**src/rtl/dht11_pkg.sv**
```systemverilog
// Shared definitions for the DHT11 frame assembler: FSM encoding, frame geometry
// and a byte-extraction helper used by the assembler and the checksum unit.
package dht11_pkg;

    typedef enum logic [1:0] {
        ST_IDLE    = 2'd0,
        ST_COLLECT = 2'd1,
        ST_CHECK   = 2'd2,
        ST_PUBLISH = 2'd3
    } state_e;

    localparam int DHT11_FRAME_BITS = 40;
    localparam int DHT11_CLK_HZ     = 50_000_000;

    // Byte positions inside the frame; the first received bit lands in bit 39.
    localparam int HUM_INT_LSB  = 32;
    localparam int HUM_DEC_LSB  = 24;
    localparam int TEMP_INT_LSB = 16;
    localparam int TEMP_DEC_LSB = 8;
    localparam int CSUM_LSB     = 0;

    function automatic logic [7:0] frame_byte(input logic [DHT11_FRAME_BITS-1:0] f,
                                              input int lsb);
        return 8'(f >> lsb);
    endfunction

endpackage

```
**src/rtl/dht11_frame_assembler_if.sv**
```systemverilog
// Receiver-side strobes and published sensor data of the DHT11 frame assembler.
// The master modport is the upstream receiver/consumer side, slave is the assembler.
interface dht11_frame_assembler_if;

    logic       frame_start;
    logic       bit_in;
    logic       bit_valid;
    logic       frame_abort;
    logic [7:0] hum_int;
    logic [7:0] hum_dec;
    logic [7:0] temp_int;
    logic [7:0] temp_dec;
    logic       data_valid;
    logic       chk_err;
    logic       busy;
    logic [7:0] err_count;

    modport master (
        output frame_start, bit_in, bit_valid, frame_abort,
        input  hum_int, hum_dec, temp_int, temp_dec,
        input  data_valid, chk_err, busy, err_count
    );

    modport slave (
        input  frame_start, bit_in, bit_valid, frame_abort,
        output hum_int, hum_dec, temp_int, temp_dec,
        output data_valid, chk_err, busy, err_count
    );

endinterface

```
**src/rtl/dht11_checksum.sv**
```systemverilog
// Combinational DHT11 checksum: the four data bytes summed mod 256 must equal
// the trailing checksum byte.
module dht11_checksum
    import dht11_pkg::*;
(
    input  logic [DHT11_FRAME_BITS-1:0] frame_i,
    output logic                        ok_o,
    output logic [7:0]                  sum_o
);

    logic [7:0] data_byte [4];

    genvar gi;
    generate
        for (gi = 0; gi < 4; gi++) begin : g_byte
            assign data_byte[gi] = frame_byte(frame_i, HUM_INT_LSB - 8 * gi);
        end
    endgenerate

    assign sum_o = data_byte[0] + data_byte[1] + data_byte[2] + data_byte[3];
    assign ok_o  = (sum_o == frame_byte(frame_i, CSUM_LSB));

endmodule

```
**src/rtl/dht11_frame_assembler.sv**
```systemverilog
// Assembles the 40-bit DHT11 frame, checks it and publishes humidity/temperature.
// Optional macro DHT11_ERRCNT_EN enables the saturating error counter on err_count.
module dht11_frame_assembler
    import dht11_pkg::*;
#(
    parameter int FRAME_BITS = DHT11_FRAME_BITS,
    parameter int GAP_CYCLES = 250000
) (
    input  logic                    clk,
    input  logic                    rst_n,
    input  logic                    en_i,
    dht11_frame_assembler_if.slave  bus
);

    localparam int CNT_W = $clog2(FRAME_BITS + 1);
    localparam int GAP_W = $clog2(GAP_CYCLES + 1);

    state_e                  state_q, state_d;
    logic [FRAME_BITS-1:0]   shift_q, shift_d;
    logic [CNT_W-1:0]        bit_cnt_q, bit_cnt_d;
    logic [GAP_W-1:0]        gap_cnt_q, gap_cnt_d;
    logic [7:0]              hum_int_q, hum_int_d;
    logic [7:0]              hum_dec_q, hum_dec_d;
    logic [7:0]              temp_int_q, temp_int_d;
    logic [7:0]              temp_dec_q, temp_dec_d;
    logic                    data_valid_q, data_valid_d;
    logic                    chk_err_q, chk_err_d;
    logic                    err_evt;
    logic                    csum_ok;
    logic [7:0]              csum_unused;
    logic                    last_bit;
    logic                    gap_expired;

    dht11_checksum u_checksum (
        .frame_i (shift_q),
        .ok_o    (csum_ok),
        .sum_o   (csum_unused)
    );

    assign last_bit    = (bit_cnt_q == CNT_W'(FRAME_BITS - 1));
    assign gap_expired = (gap_cnt_q == GAP_W'(GAP_CYCLES - 1));

    always_ff @(posedge clk or negedge rst_n) begin
        if (!rst_n) begin
            state_q <= ST_IDLE;
        end else begin
            state_q <= state_d;
        end
    end

    // Inside COLLECT the priority is abort > restart > bit > gap timeout.
    always_comb begin
        state_d = state_q;
        if (en_i) begin
            case (state_q)
                ST_IDLE: begin
                    if (bus.frame_start) state_d = ST_COLLECT;
                end
                ST_COLLECT: begin
                    if (bus.frame_abort)      state_d = ST_IDLE;
                    else if (bus.frame_start) state_d = ST_COLLECT;
                    else if (bus.bit_valid) begin
                        if (last_bit) state_d = ST_CHECK;
                    end else if (gap_expired) state_d = ST_IDLE;
                end
                ST_CHECK:   state_d = csum_ok ? ST_PUBLISH : ST_IDLE;
                ST_PUBLISH: state_d = ST_IDLE;
                default:    state_d = ST_IDLE;
            endcase
        end
    end

    always_comb begin
        shift_d      = shift_q;
        bit_cnt_d    = bit_cnt_q;
        gap_cnt_d    = gap_cnt_q;
        hum_int_d    = hum_int_q;
        hum_dec_d    = hum_dec_q;
        temp_int_d   = temp_int_q;
        temp_dec_d   = temp_dec_q;
        chk_err_d    = chk_err_q;
        data_valid_d = 1'b0;
        err_evt      = 1'b0;
        if (en_i) begin
            case (state_q)
                ST_IDLE: begin
                    if (bus.frame_start) begin
                        shift_d   = '0;
                        bit_cnt_d = '0;
                        gap_cnt_d = '0;
                    end
                end
                ST_COLLECT: begin
                    if (bus.frame_abort) begin
                        err_evt = 1'b1;
                    end else if (bus.frame_start) begin
                        shift_d   = '0;
                        bit_cnt_d = '0;
                        gap_cnt_d = '0;
                    end else if (bus.bit_valid) begin
                        shift_d   = {shift_q[FRAME_BITS-2:0], bus.bit_in};
                        bit_cnt_d = bit_cnt_q + CNT_W'(1);
                        gap_cnt_d = '0;
                    end else if (gap_expired) begin
                        err_evt = 1'b1;
                    end else begin
                        gap_cnt_d = gap_cnt_q + GAP_W'(1);
                    end
                end
                ST_CHECK: begin
                    if (!csum_ok) err_evt = 1'b1;
                end
                ST_PUBLISH: begin
                    hum_int_d    = frame_byte(shift_q, HUM_INT_LSB);
                    hum_dec_d    = frame_byte(shift_q, HUM_DEC_LSB);
                    temp_int_d   = frame_byte(shift_q, TEMP_INT_LSB);
                    temp_dec_d   = frame_byte(shift_q, TEMP_DEC_LSB);
                    data_valid_d = 1'b1;
                    chk_err_d    = 1'b0;
                end
                default: ;
            endcase
        end
        if (err_evt) chk_err_d = 1'b1;
    end

    always_ff @(posedge clk or negedge rst_n) begin
        if (!rst_n) begin
            shift_q      <= '0;
            bit_cnt_q    <= '0;
            gap_cnt_q    <= '0;
            hum_int_q    <= 8'h00;
            hum_dec_q    <= 8'h00;
            temp_int_q   <= 8'h00;
            temp_dec_q   <= 8'h00;
            data_valid_q <= 1'b0;
            chk_err_q    <= 1'b0;
        end else begin
            shift_q      <= shift_d;
            bit_cnt_q    <= bit_cnt_d;
            gap_cnt_q    <= gap_cnt_d;
            hum_int_q    <= hum_int_d;
            hum_dec_q    <= hum_dec_d;
            temp_int_q   <= temp_int_d;
            temp_dec_q   <= temp_dec_d;
            data_valid_q <= data_valid_d;
            chk_err_q    <= chk_err_d;
        end
    end

`ifdef DHT11_ERRCNT_EN
    logic [7:0] err_cnt_q, err_cnt_d;

    always_comb begin
        err_cnt_d = err_cnt_q;
        if (err_evt && err_cnt_q != 8'hFF) err_cnt_d = err_cnt_q + 8'd1;
    end

    always_ff @(posedge clk or negedge rst_n) begin
        if (!rst_n) begin
            err_cnt_q <= 8'h00;
        end else begin
            err_cnt_q <= err_cnt_d;
        end
    end

    assign bus.err_count = err_cnt_q;
`else
    assign bus.err_count = 8'h00;
`endif

    assign bus.hum_int    = hum_int_q;
    assign bus.hum_dec    = hum_dec_q;
    assign bus.temp_int   = temp_int_q;
    assign bus.temp_dec   = temp_dec_q;
    assign bus.data_valid = data_valid_q;
    assign bus.chk_err    = chk_err_q;
    assign bus.busy       = (state_q != ST_IDLE);

endmodule

```
**src/flat_wrapper.sv**
```systemverilog
// flat-port wrapper written by rule: the top's interface ports become plain ports
module dht11_frame_assembler_flat import dht11_pkg::*;
#(
    parameter int FRAME_BITS = DHT11_FRAME_BITS,
    parameter int GAP_CYCLES = 250000
)
  (clk, rst_n, en_i, bus_frame_start, bus_bit_in, bus_bit_valid, bus_frame_abort, bus_hum_int, bus_hum_dec, bus_temp_int, bus_temp_dec, bus_data_valid, bus_chk_err, bus_busy, bus_err_count);
  dht11_frame_assembler_if bus_i ();
  input  logic clk;
  input  logic rst_n;
  input  logic en_i;
  input wire logic [$bits(bus_i.frame_start)-1:0] bus_frame_start;
  input wire logic [$bits(bus_i.bit_in)-1:0] bus_bit_in;
  input wire logic [$bits(bus_i.bit_valid)-1:0] bus_bit_valid;
  input wire logic [$bits(bus_i.frame_abort)-1:0] bus_frame_abort;
  output wire logic [$bits(bus_i.hum_int)-1:0] bus_hum_int;
  output wire logic [$bits(bus_i.hum_dec)-1:0] bus_hum_dec;
  output wire logic [$bits(bus_i.temp_int)-1:0] bus_temp_int;
  output wire logic [$bits(bus_i.temp_dec)-1:0] bus_temp_dec;
  output wire logic [$bits(bus_i.data_valid)-1:0] bus_data_valid;
  output wire logic [$bits(bus_i.chk_err)-1:0] bus_chk_err;
  output wire logic [$bits(bus_i.busy)-1:0] bus_busy;
  output wire logic [$bits(bus_i.err_count)-1:0] bus_err_count;
  assign bus_i.frame_start = bus_frame_start;
  assign bus_i.bit_in = bus_bit_in;
  assign bus_i.bit_valid = bus_bit_valid;
  assign bus_i.frame_abort = bus_frame_abort;
  assign bus_hum_int = bus_i.hum_int;
  assign bus_hum_dec = bus_i.hum_dec;
  assign bus_temp_int = bus_i.temp_int;
  assign bus_temp_dec = bus_i.temp_dec;
  assign bus_data_valid = bus_i.data_valid;
  assign bus_chk_err = bus_i.chk_err;
  assign bus_busy = bus_i.busy;
  assign bus_err_count = bus_i.err_count;
  dht11_frame_assembler #(.FRAME_BITS(FRAME_BITS), .GAP_CYCLES(GAP_CYCLES)) u_core (.clk(clk), .rst_n(rst_n), .en_i(en_i), .bus(bus_i));
endmodule
```
**config.mk**
```make
export PLATFORM = asap7
export DESIGN_NAME = dht11_frame_assembler_flat
export DESIGN_NICKNAME = d
export VERILOG_FILES = /design/src/rtl/dht11_pkg.sv /design/src/rtl/dht11_frame_assembler_if.sv /design/src/rtl/dht11_checksum.sv /design/src/rtl/dht11_frame_assembler.sv /design/src/flat_wrapper.sv
export SDC_FILE = /design/constraint.sdc
export NUM_CORES = 1
export LEC_CHECK = 0
export ABC_AREA = 0
export BUFFER_PORTS_ARGS = -buffer_cell BUFx2_ASAP7_75t_R
export CORE_UTILIZATION = 60
export CORNER = BC
export CTS_CLUSTER_SIZE = 20
export DETAILED_ROUTE_END_ITERATION = 12
export PLACE_DENSITY = 0.82
export SLEW_MARGIN = 20
export SYNTH_ARGS = -nofsm -noshare
export SYNTH_HDL_FRONTEND = slang
export SYNTH_HIERARCHICAL = 1
export SYNTH_MINIMUM_KEEP_SIZE = 0
export SYNTH_SLANG_ARGS = --single-unit
```
**constraint.sdc**
```tcl
# times in ps, capacitances in fF
create_clock -name clk -period 454 [get_ports clk]
set_input_delay 45.4 -clock clk [delete_from_list [all_inputs] [get_ports clk]]
set_output_delay 45.4 -clock clk [all_outputs]
set_load 5 [all_outputs]
```
==> impl_summary.md, run 1 <==
Power and ir drop
The worst vdd rail ir drop is 0.00477 V. For this design the ratio of total power to cell area is 11000 nW/µm². The proportion of power drawn by the clock network is 17.0%. Combinational logic burns 44.6% of the power. The internal power summed over all cells is 0.567 mW. Sequential cells burn 38.4% of the power. Summing internal, switching and leakage power gives 0.966 mW. In this run the static leakage power is 42.1 nW. The switching part of the total is 41.3%. Summed over all nets, the switching power comes to 0.399 mW.

Critical path
Walking the worst path, the cells encountered are INVx1, FAx1, FAx1, AND3x1, FAx1, MAJx2, MAJx2, MAJx2, MAJx2, XNOR2x1, XNOR2x1, AND4x2, AND2x2, AO32x1, AO21x1. Data on the critical path arrives at its endpoint at 470 ps. The classification of the worst setup path is register to register.

The origin of the worst setup path is u_core/shift_q[25]. The delay contributed by the slowest stage of the critical path is 54 ps. The cell with the most instances on the worst path is MAJx2_ASAP7_75t_R. The worst register-to-register path ends at u_core/state_q[0]. The nature of the critical path startpoint is a register. The termination of the worst setup path is u_core/state_q[0].

The required time of the critical path is 489 ps. The worst setup path is captured at a register. The number of cells on the worst reg-to-reg path is 15.

The largest fanout on the critical path is 3. The worst register-to-register path has a setup slack of 19 ps. The reg-to-reg startpoint is u_core/shift_q[25]. On the critical path, the stage with the largest delay is an instance of FAx1_ASAP7_75t_R.

Place
Summed over all nets, the half-perimeter wirelength after detailed placement is 972 µm. The count of buffers added on input and output ports is 41. At the end of routability-driven placement, the weighted congestion stood at 0.575.

Final layout
The proportion of layout cells with a drive suffix above 1 is 22.7%. Leaving out fill and tap cells, the most frequent cells in the layout are 120 x INVx1_ASAP7_75t_R, 100 x DFFASRHQNx1_ASAP7_75t_R, 100 x TIEHIx1_ASAP7_75t_R, 45 x BUFx2_ASAP7_75t_R, 45 x NAND2x1_ASAP7_75t_R. The number of nets at the end of the flow is 694.

The most frequent standard cell in the layout excluding fill and tap cells is INVx1_ASAP7_75t_R. The signed area change from the synthesized netlist to the final layout is 10.8%. The core occupancy in the finished layout is 67.9%. 0 antenna diodes ended up in the layout.

Floorplanning
The core region is 130 µm². The die covers 183 µm². Row generation in the floorplan step produced 42 rows. The die extent in y is 13.5 µm. The die is 13.5 µm wide. Once the floorplan was initialized, standard cells occupied 61.3% of the core. The number of I/O pins is 50.

STA
The final number of hold-violating endpoints is 0. The number of max-slew violations in the final report is 0. The transition time of the tightest slew-check pin is 219 ps.

The maximum achievable frequency is 2.30 GHz. After layout, the worst path uses 95.9% of the clock period. The maximum clock skew at final layout is 3.22 ps. Setup violations remaining at the end of the flow were counted as 0. The total negative setup slack is 0 ps.

The worst path in the final design needs a cycle of 435 ps, including I/O delays and setup. The headroom to the max-slew limit is 31.5%. The final hold slack is 9.30 ps. Setup repair after global routing left no endpoint under its margin.

Detailed routing
The top layer reached by signal wires is M5. The DRC violation count after routing is 0. For this block, the initial DRC count from the detailed router was 174. The average wire length per cell after detail routing is 1.74 µm.

The total via count after detailed routing is 5141. For this block, wires on M2 add up to 432 µm. The post-detailed-routing wire length is 1330 µm. The routed design uses 715 µm of M3 wire. The routed length on M4 is 132 µm. After detailed routing, the number of vias per cell comes to 6.76. The count of nets left with antenna violations once routing finished came out at 0. The first detailed-routing pass took 4 iterations.

Clock network
For the worst-skew pair, the clock arrives at the later sink with an insertion delay of 49 ps. In this run, CTS created clock tree buffers numbering 9. The CTS tree is built. After clock tree synthesis, the flow added hold-fix buffers numbering 0. The root buffer selected by CTS is BUFx4_ASAP7_75t_R. Counting every sink on the clock net gives 100. After clock tree synthesis, the setup repair step added 0 buffers. Once the clock tree was built, the resizer swapped 0 gates to a different size. The clock slew seen by the registers of the worst setup and hold paths is 20 ps. The clock passes through at most 2 buffers. The H-tree was split into 3 levels.

Min path
Along the worst hold path, the cell count comes to 2. The worst hold path class is input pin to register.

Synthesis
Synthesis handed over a netlist of 549 instances. The number of warnings issued by yosys is 34. The cell area after technology mapping is 79.6 µm². Each instance of the synthesized netlist takes up on average 0.145 µm².

GRT
Entering global routing, the biggest net connects 64 pins. Summed over all layers, the global routing overflow is 0. The first global-routing pass estimated 2160 µm of wire. The overall fraction of global-route tracks in use is 9.18%. The via count of the first global-routing pass was 4813.

Run
The number of max-cap violations is 0.

Status
The run finished with clean final reports.
-- flip-flops by register name, indices dropped and copies added (netlist names) --
register,cells
u_core/bus.temp_int,8
u_core/bit_cnt_q,6
u_core/bus.temp_dec,8
u_core/bus.hum_dec,8
u_core/bus.hum_int,8
u_core/bus.chk_err,1
u_core/gap_cnt_q,18
u_core/state_q,2
u_core/shift_q,40
u_core/bus.data_valid,1
-- metrics by stage --
step	worst slack, ps	cells	area, µm²
after floorplan	37.9	655	84.2
after global placement	22.6	745	86.7
after detailed placement	6.48	745	86.7
after CTS	1.71	760	88.0
after global routing	5.24	761	88.1
final	18.7	761	88.1
-- cell type report --
type	instances	area, µm²
Clock buffer	13	1.21
Clock inverter	2	0.146
Sequential cell	100	37.9
Fill cell	660	41.7
Multi-Input combinational cell	288	33.0
Tap cell	84	2.45
Inverter	120	5.25
Timing Repair Buffer	46	3.48
Tie cell	108	4.72
-- power by group through the flow --
| stage | Combinational, mW | Sequential (mW) | Clock [mW] |
|---|---|---|---|
| 5_1_grt | 0.449 | 0.374 | 0.174 |
| 3_3_place_gp | 0.427 | 0.377 | 0 |
| 6_report | 0.431 | 0.371 | 0.165 |
| 4_1_cts | 0.432 | 0.371 | 0.165 |
| 2_1_floorplan | 0.357 | 0.368 | 0 |
| 3_5_place_dp | 0.431 | 0.379 | 0 |
-- per-layer routing --
layer,global-route usage [%],vias up
M1,-,1909
M2,19.2,2803
M3,20.0,375
M4,2.19,54
M5,3.44,0
M6,0,0
M7,0,-
-- worst min path at each step --
stage               slack (ps)          startpoint             endpoint
floorplan                   28               rst_n  u_core/bit_cnt_q[0]
global placement            41  u_core/bus.chk_err   u_core/bus.chk_err
detailed placement          41  u_core/bus.chk_err   u_core/bus.chk_err
CTS                          8          bus_bit_in    u_core/shift_q[0]
global route                 6          bus_bit_in    u_core/shift_q[0]
finish                       9          bus_bit_in    u_core/shift_q[0]
-- worst max-delay path: cells and delay by family, from the launching register on --
family | cells | cell delay (ps)
flops | 1 | 48
simple gates | 3 | 76
fa+ha+maj | 7 | 218
buf+inv | 1 | 19
compound gates | 2 | 31
xor+xnor | 2 | 28
Note: power is estimated with default switching activity, not from simulation.
==> run 2, diff against run 1 <==
--- a/config.mk
+++ b/config.mk
@@ -11,6 +11,7 @@
 export CORNER = BC
 export CTS_CLUSTER_SIZE = 20
 export DETAILED_ROUTE_END_ITERATION = 12
+export MAX_ROUTING_LAYER = M5
 export PLACE_DENSITY = 0.82
 export SLEW_MARGIN = 20
 export SYNTH_ARGS = -nofsm -noshare
==> impl_summary.md, run 2 (synthesis results as in run 1) <==
Status
The run finished with clean final reports.

Final layout
The total inserted antenna cells is 0. The most frequent standard cell in the layout excluding fill and tap cells is INVx1_ASAP7_75t_R. The core occupancy in the finished layout is 68.1%. The number of flip-flops in the largest register is 40.

The number of filler cells placed in the layout is 665. Relative to the synthesized area, the layout overhead comes to 11.1%. The proportion of layout cells with a drive suffix above 1 is 22.7%. The number of nets at the end of the flow is 693. More flip-flops sit in one register than any other, and that register is u_core/shift_q. In the layout the commonest cells are 120 x INVx1_ASAP7_75t_R, 100 x DFFASRHQNx1_ASAP7_75t_R, 100 x TIEHIx1_ASAP7_75t_R, 45 x NAND2x1_ASAP7_75t_R, 43 x BUFx2_ASAP7_75t_R. The largest registers in the layout are u_core/shift_q x40, u_core/gap_cnt_q x18.

Critical path
The origin of the worst setup path is u_core/shift_q[25]. Data arrives at the worst endpoint at 474 ps. The required time of the critical path is 490 ps. In this design, the critical path's most frequently occurring cell is MAJx2_ASAP7_75t_R.

STA classifies the critical path endpoint as a register. The reg-to-reg startpoint is u_core/shift_q[25]. The classification of the worst setup path is register to register. The delay contributed by the slowest stage of the critical path is 64 ps. The number of buffers and inverters on the critical path is 1. The cell with the largest stage delay on the worst path is FAx1_ASAP7_75t_R.

The critical path's top delay family is adder cells. STA classifies the critical path startpoint as a register. The largest fanout on the critical path is 3. Traced cell by cell, the critical path runs through INVx1, FAx1, FAx1, AND3x1, FAx1, MAJx2, MAJx2, MAJx2, MAJx2, XNOR2x1, XNOR2x1, AND4x2, AND2x2, AO32x1, AO21x1.

GRT
The via count of the first global-routing pass is 4816. In the global route stage, overall resource usage came out at 12.1%. Global routing finished with a remaining overflow of 0. Entering global routing, the biggest net connects 64 pins.

The first global-routing pass estimated 2200 µm of wire.

Floorplanning
The die is 13.5 µm tall. The number of placement rows is 42. The floorplan step defined a die boundary enclosing 183 µm². After floorplanning, the core was sized to cover 130 µm². In this run the count of I/O pins placed on the die edge is 50. In this run the horizontal extent of the chip is 13.5 µm.

The initial utilization of the core area, before any placement, comes to 61.3%.

Detailed routing
The post-route antenna net violation count is 0. After detailed routing, the wire length on M2 is 443 µm. The average wire length per cell after detail routing is 1.73 µm.

The per-cell via count in the routed design is 6.79. For this run, design rule violations remaining after detail routing come to 0. The total via count after detailed routing is 5166.

The post-detailed-routing wire length is 1320 µm. For this run, the detailed router's first-pass iteration total came to 4. The initial DRC count is 167. In the detailed route, the total length drawn on M3 is 719 µm. The routed design uses 127 µm of M4 wire.

STA
Hold timing on the final database bottoms out at a slack of 8.65 ps. The clock arrives with 2.83 ps of skew. Setup repair after global routing left no endpoint under its margin. The share of the cycle needed by the critical path after routing is 96.5%. Setup violations remaining at the end of the flow were counted as 0. The final number of hold-violating endpoints is 0. At the pin with the least slew margin, the transition time is 221 ps. Counting I/O delays and the setup requirement, the final critical path takes 438 ps. In this run the tightest slew margin relative to its limit is 31.0%. The number of max-slew violations in the final report was 0. The maximum achievable frequency is 2.28 GHz. The total negative setup slack is 0 ps. The least setup slack across all paths after layout is 15.7 ps.

Power and ir drop
Dividing total power by cell area gives a power density of 11200 nW/µm². Summed over all nets, the switching power comes to 0.404 mW. The overall power of the completed layout is 0.991 mW. Net switching is 40.7% of the power.

Combinational cells account for 43.5% of the total power. The internal power summed over all cells is 0.588 mW. The worst-case IR drop observed on VDD is 0.00475 V.

The share of total power dissipated in the clock network is 19.2%. In this run the static leakage power is 42.4 nW. Per report_power, the sequential group accounts for 37.3% of the total.

Clock network
The number of buffers created by CTS is 9. TritonCTS built the clock tree. The clock slew seen by the registers of the worst setup and hold paths is 20 ps. The buffers inserted during post-CTS setup optimization is 0. The clock sink count is 100. The clock tree synthesis step divided the H-tree into 3 levels. The worst-skew pair later-pin latency is 49 ps.

In this run, post-CTS repair resized a total of 0 instances. Counting along the longest clock path gives a buffer depth of 2. The hold buffer count at cts is 0.

CTS placed an instance of BUFx4_ASAP7_75t_R at the clock tree root.

Place
The port buffer count is 41. At the placement stage, the worst setup path has a slack of 12.1 ps. The placer congestion estimate is 0.638. The detailed placer's ending HPWL is 966 µm.

Min path
The worst hold path begins at bus_bit_in. The tightest min-delay check is of the input pin to register type.

Run
The number of max-cap violations is 0.
run 2: cell types whose count changed in the layout (fill, tap and decap cells not counted), sizes merged:
cell  previous run  this run
BUF             59        58
INV            122       123
run 2: final timing paths:
path                       slack [ps]                     to  depth (start not counted)
max reg2reg                        16      u_core/state_q[0]                         15
min                                 9      u_core/shift_q[0]                          2
max                                16      u_core/state_q[0]                         15
min in group asynchronous          29  u_core/bus.hum_dec[7]                          1
max in group asynchronous         338     u_core/shift_q[33]                          2
min reg2reg                        41     u_core/bus.chk_err                          1
run 2: routing by layer:
| layer | vias to the layer above | global-route usage [%] | share of wire [%] |
|---|---|---|---|
| M1 | 1909 | - | - |
| M2 | 2871 | 20.2 | 34 |
| M3 | 344 | 20.2 | 54 |
| M4 | 42 | 2.52 | 9.6 |
| M5 | 0 | 2.52 | 2.3 |
| M6 | 0 | - | 0 |
| M7 | - | - | 0 |
run 2: layout make-up:
cell class	count	area, µm²	area share (%)
Tap cell	84	2.45	2.77
Sequential cell	100	37.9	42.9
Multi-Input combinational cell	288	33.0	37.3
Tie cell	108	4.72	5.34
Clock inverter	3	0.233	0.264
Inverter	120	5.25	5.94
Timing Repair Buffer	45	3.40	3.84
Clock buffer	13	1.47	1.67
run 2: stage by stage:
step           cells  instance area, µm²
6_report         761                88.4
5_1_grt          761                88.4
4_1_cts          761                88.4
3_5_place_dp     745                86.7
3_3_place_gp     745                86.7
2_1_floorplan    655                84.2
run 2: power by group through the flow:
| stage | sequential (mW) | combinational, mW | clock, mW |
|---|---|---|---|
| floorplan | 0.368 | 0.357 | 0 |
| global placement | 0.377 | 0.427 | 0 |
| detailed placement | 0.379 | 0.431 | 0 |
| CTS | 0.370 | 0.432 | 0.192 |
| global route | 0.374 | 0.450 | 0.201 |
| finish | 0.370 | 0.431 | 0.191 |
==> run 3, diff against run 2 <==
==> constraint.sdc (replaced) <==
# times in ps, capacitances in fF
create_clock -name clk -period 432 [get_ports clk]
set_input_delay 43.2 -clock clk [delete_from_list [all_inputs] [get_ports clk]]
set_output_delay 43.2 -clock clk [all_outputs]
set_load 5 [all_outputs]
==> impl_summary.md, run 3 (synthesis results as in run 1) <==
Status
The run finished with clean final reports.

Critical path
The nature of the critical path startpoint is a register. The worst path arrival time is 462 ps. The slack of the worst reg-to-reg path is 6 ps. The endpoint of the worst-slack reg-to-reg timing path is u_core/state_q[0]. In this run the worst setup path terminates at u_core/state_q[0].

STA classifies the critical path endpoint as a register. The classification of the worst setup path is register to register. Along the worst path, the maximum fanout reaches 3. STA puts the critical path data required time at 468 ps.

Tracing the worst setup path back leads to its startpoint at u_core/shift_q[9]. The worst register-to-register path begins at u_core/shift_q[9]. The cell count of the worst reg-to-reg path is 14.

Clock network
The H-tree depth reported by CTS is 3. The later pin in the worst-skew pair is clocked with a latency of 49 ps. The number of buffers created by CTS is 9. The clock passes through at most 2 buffers.

After clock tree synthesis, the clock-pin slew on the worst setup and hold paths is 21 ps. The root buffer selected by CTS is BUFx4_ASAP7_75t_R. The CTS tree is built. The clock sink count is 100.

Place
Detailed placement ended at an HPWL of 973 µm. Input and output buffers added on the ports amount to 41. The worst slack at placement is -11.0 ps.

At the end of routability-driven placement, the weighted congestion stood at 0.649.

STA
The number of max-slew violations in the final report is 0. The share of the cycle needed by the critical path after routing is 98.7%. The clock period minus worst slack is 426 ps. Setup repair after global routing could not meet its margin everywhere.

Headroom to the max-slew limit came out at 37.0%. The total negative setup slack is 0 ps. The total setup violations reported at the end of the flow is 0. Across all setup checks in the final design, the least slack found is 5.63 ps. The final number of hold-violating endpoints was 0. Between clock sinks in the finished design, the worst skew comes to 3.19 ps.

The transition time of the tightest slew-check pin is 202 ps. The maximum achievable frequency is 2.35 GHz.

Power and ir drop
The power density of the placed cells is 11900 nW/µm². For this design the static power due to leakage is 43.1 nW. The worst-case IR drop observed on VDD is 0.00563 V.

Final layout
In the final layout, the registers with the most flip-flops are u_core/shift_q x40, u_core/gap_cnt_q x18. Relative to the synthesized area, the layout overhead comes to 11.9%. The number of nets at the end of the flow is 697. u_core/shift_q holds more flip-flops than any other register. The proportion of layout cells with a drive suffix above 1 is 23.6%.

0 antenna diodes ended up in the layout. The register with the most flip-flops in the layout has 40 of them. The core occupancy in the finished layout is 68.6%. Leaving out fill and tap cells, the most frequent cell in the layout is INVx1_ASAP7_75t_R. In the layout the commonest cells are 118 x INVx1_ASAP7_75t_R, 100 x DFFASRHQNx1_ASAP7_75t_R, 100 x TIEHIx1_ASAP7_75t_R, 45 x NAND2x1_ASAP7_75t_R.

Detailed routing
The post-detailed-routing wire length is 1340 µm. The DRC violation count after routing is 0. The per-cell via count in the routed design is 6.81.

The routed design uses 724 µm of M3 wire. The initial DRC count is 129. Wire segments on M4 add up to 104 µm in the final route.

For this block, the via count after detailed routing is 5210. The iteration count of the initial detailed-routing pass is 4. For this block, wires on M2 add up to 473 µm. The detail route stage leaves a number of antenna-violating nets equal to 0.

Dividing the detail-routed wire length by the instance count gives 1.75 µm.

Floorplanning
Once the floorplan was initialized, standard cells occupied 61.3% of the core. The area enclosed by the die boundary is 183 µm². In this run the standard cell core region covers 130 µm². In this run the horizontal extent of the chip is 13.5 µm. The die extent in y is 13.5 µm. After floorplanning, the core was divided into 42 placement rows.

50 I/O pins were placed.

GRT
The overall fraction of global-route tracks in use is 12.2%. Entering global routing, the biggest net connects 61 pins. The via count of the first global-routing pass is 4877.

Summed over all layers, the global routing overflow is 0. The first global-routing pass estimated 2230 µm of wire.

Run
The tool flagged a number of max-cap violations equal to 0.

Min path
The worst hold path class is input pin to register.
## run 3: routing by layer
layer	share of wire, %	track usage, %	vias to the layer above
M2	35	20.8	2929
M4	7.8	1.85	46
M3	54	20.1	318
M5	2.8	2.98	0
M1	-	-	1917
M6	0	-	0
M7	0	-	-
## run 3: metrics by stage
step	cell area [µm²]	cells	power (mW)	hold slack, ps
after floorplan	84.2	655	0.761	26.3
after global placement	86.8	746	0.844	41.4
after detailed placement	86.8	746	0.849	41.0
after CTS	88.8	763	1.06	5.13
after global routing	89.0	765	1.09	3.64
final	89.0	765	1.06	6.72
## run 3: how the worst min path moves through the flow
stage / from / to / slack (ps) / cells after the start
floorplan: rst_n / u_core/bit_cnt_q[0] / 26 / 0
global placement: u_core/bus.chk_err / u_core/bus.chk_err / 41 / 1
detailed placement: u_core/bus.chk_err / u_core/bus.chk_err / 41 / 1
CTS: bus_bit_in / u_core/shift_q[0] / 5 / 2
global route: bus_bit_in / u_core/shift_q[0] / 4 / 2
finish: bus_bit_in / u_core/shift_q[0] / 7 / 2
## run 3: layout make-up
| type | count | area [µm²] |
|---|---|---|
| Multi-Input combinational cell | 288 | 33.0 |
| Inverter | 120 | 5.28 |
| Tap cell | 84 | 2.45 |
| Tie cell | 108 | 4.72 |
| Clock inverter | 2 | 0.175 |
| Fill cell | 654 | 40.8 |
| Clock buffer | 14 | 1.75 |
| Timing Repair Buffer | 49 | 3.75 |
| Sequential cell | 100 | 37.9 |
## run 3: power by group
group          total (mW)  switching [mW]  leakage (nW)  internal (mW)
logic               0.452           0.277          31.0          0.176
clock network       0.217           0.114          1.54          0.103
registers           0.389          0.0348          10.6          0.354
## run 3: repair_timing
action / 4_1_cts / 5_1_grt
gates resized for setup: 0 / 3
pin swaps: 2 / 2
setup buffers: 1 / 2
endpoints found under the setup margin: 3 / 2
hold buffers: 0 / 0
## run 3: worst max-delay path, cell delays in order, from the launching register on
cell and delay, ps:
DFFASRHQNx1_ASAP7_75t_R 45, INVx1_ASAP7_75t_R 17, FAx1_ASAP7_75t_R 47, FAx1_ASAP7_75t_R 61, AND3x2_ASAP7_75t_R 26, FAx1_ASAP7_75t_R 23, MAJx2_ASAP7_75t_R 25, MAJx2_ASAP7_75t_R 20
XNOR2x2_ASAP7_75t_R 26, XNOR2x2_ASAP7_75t_R 20, AND5x1_ASAP7_75t_R 26, AND4x2_ASAP7_75t_R 30, AND2x2_ASAP7_75t_R 16, AO32x1_ASAP7_75t_R 17, AO21x1_ASAP7_75t_R 13
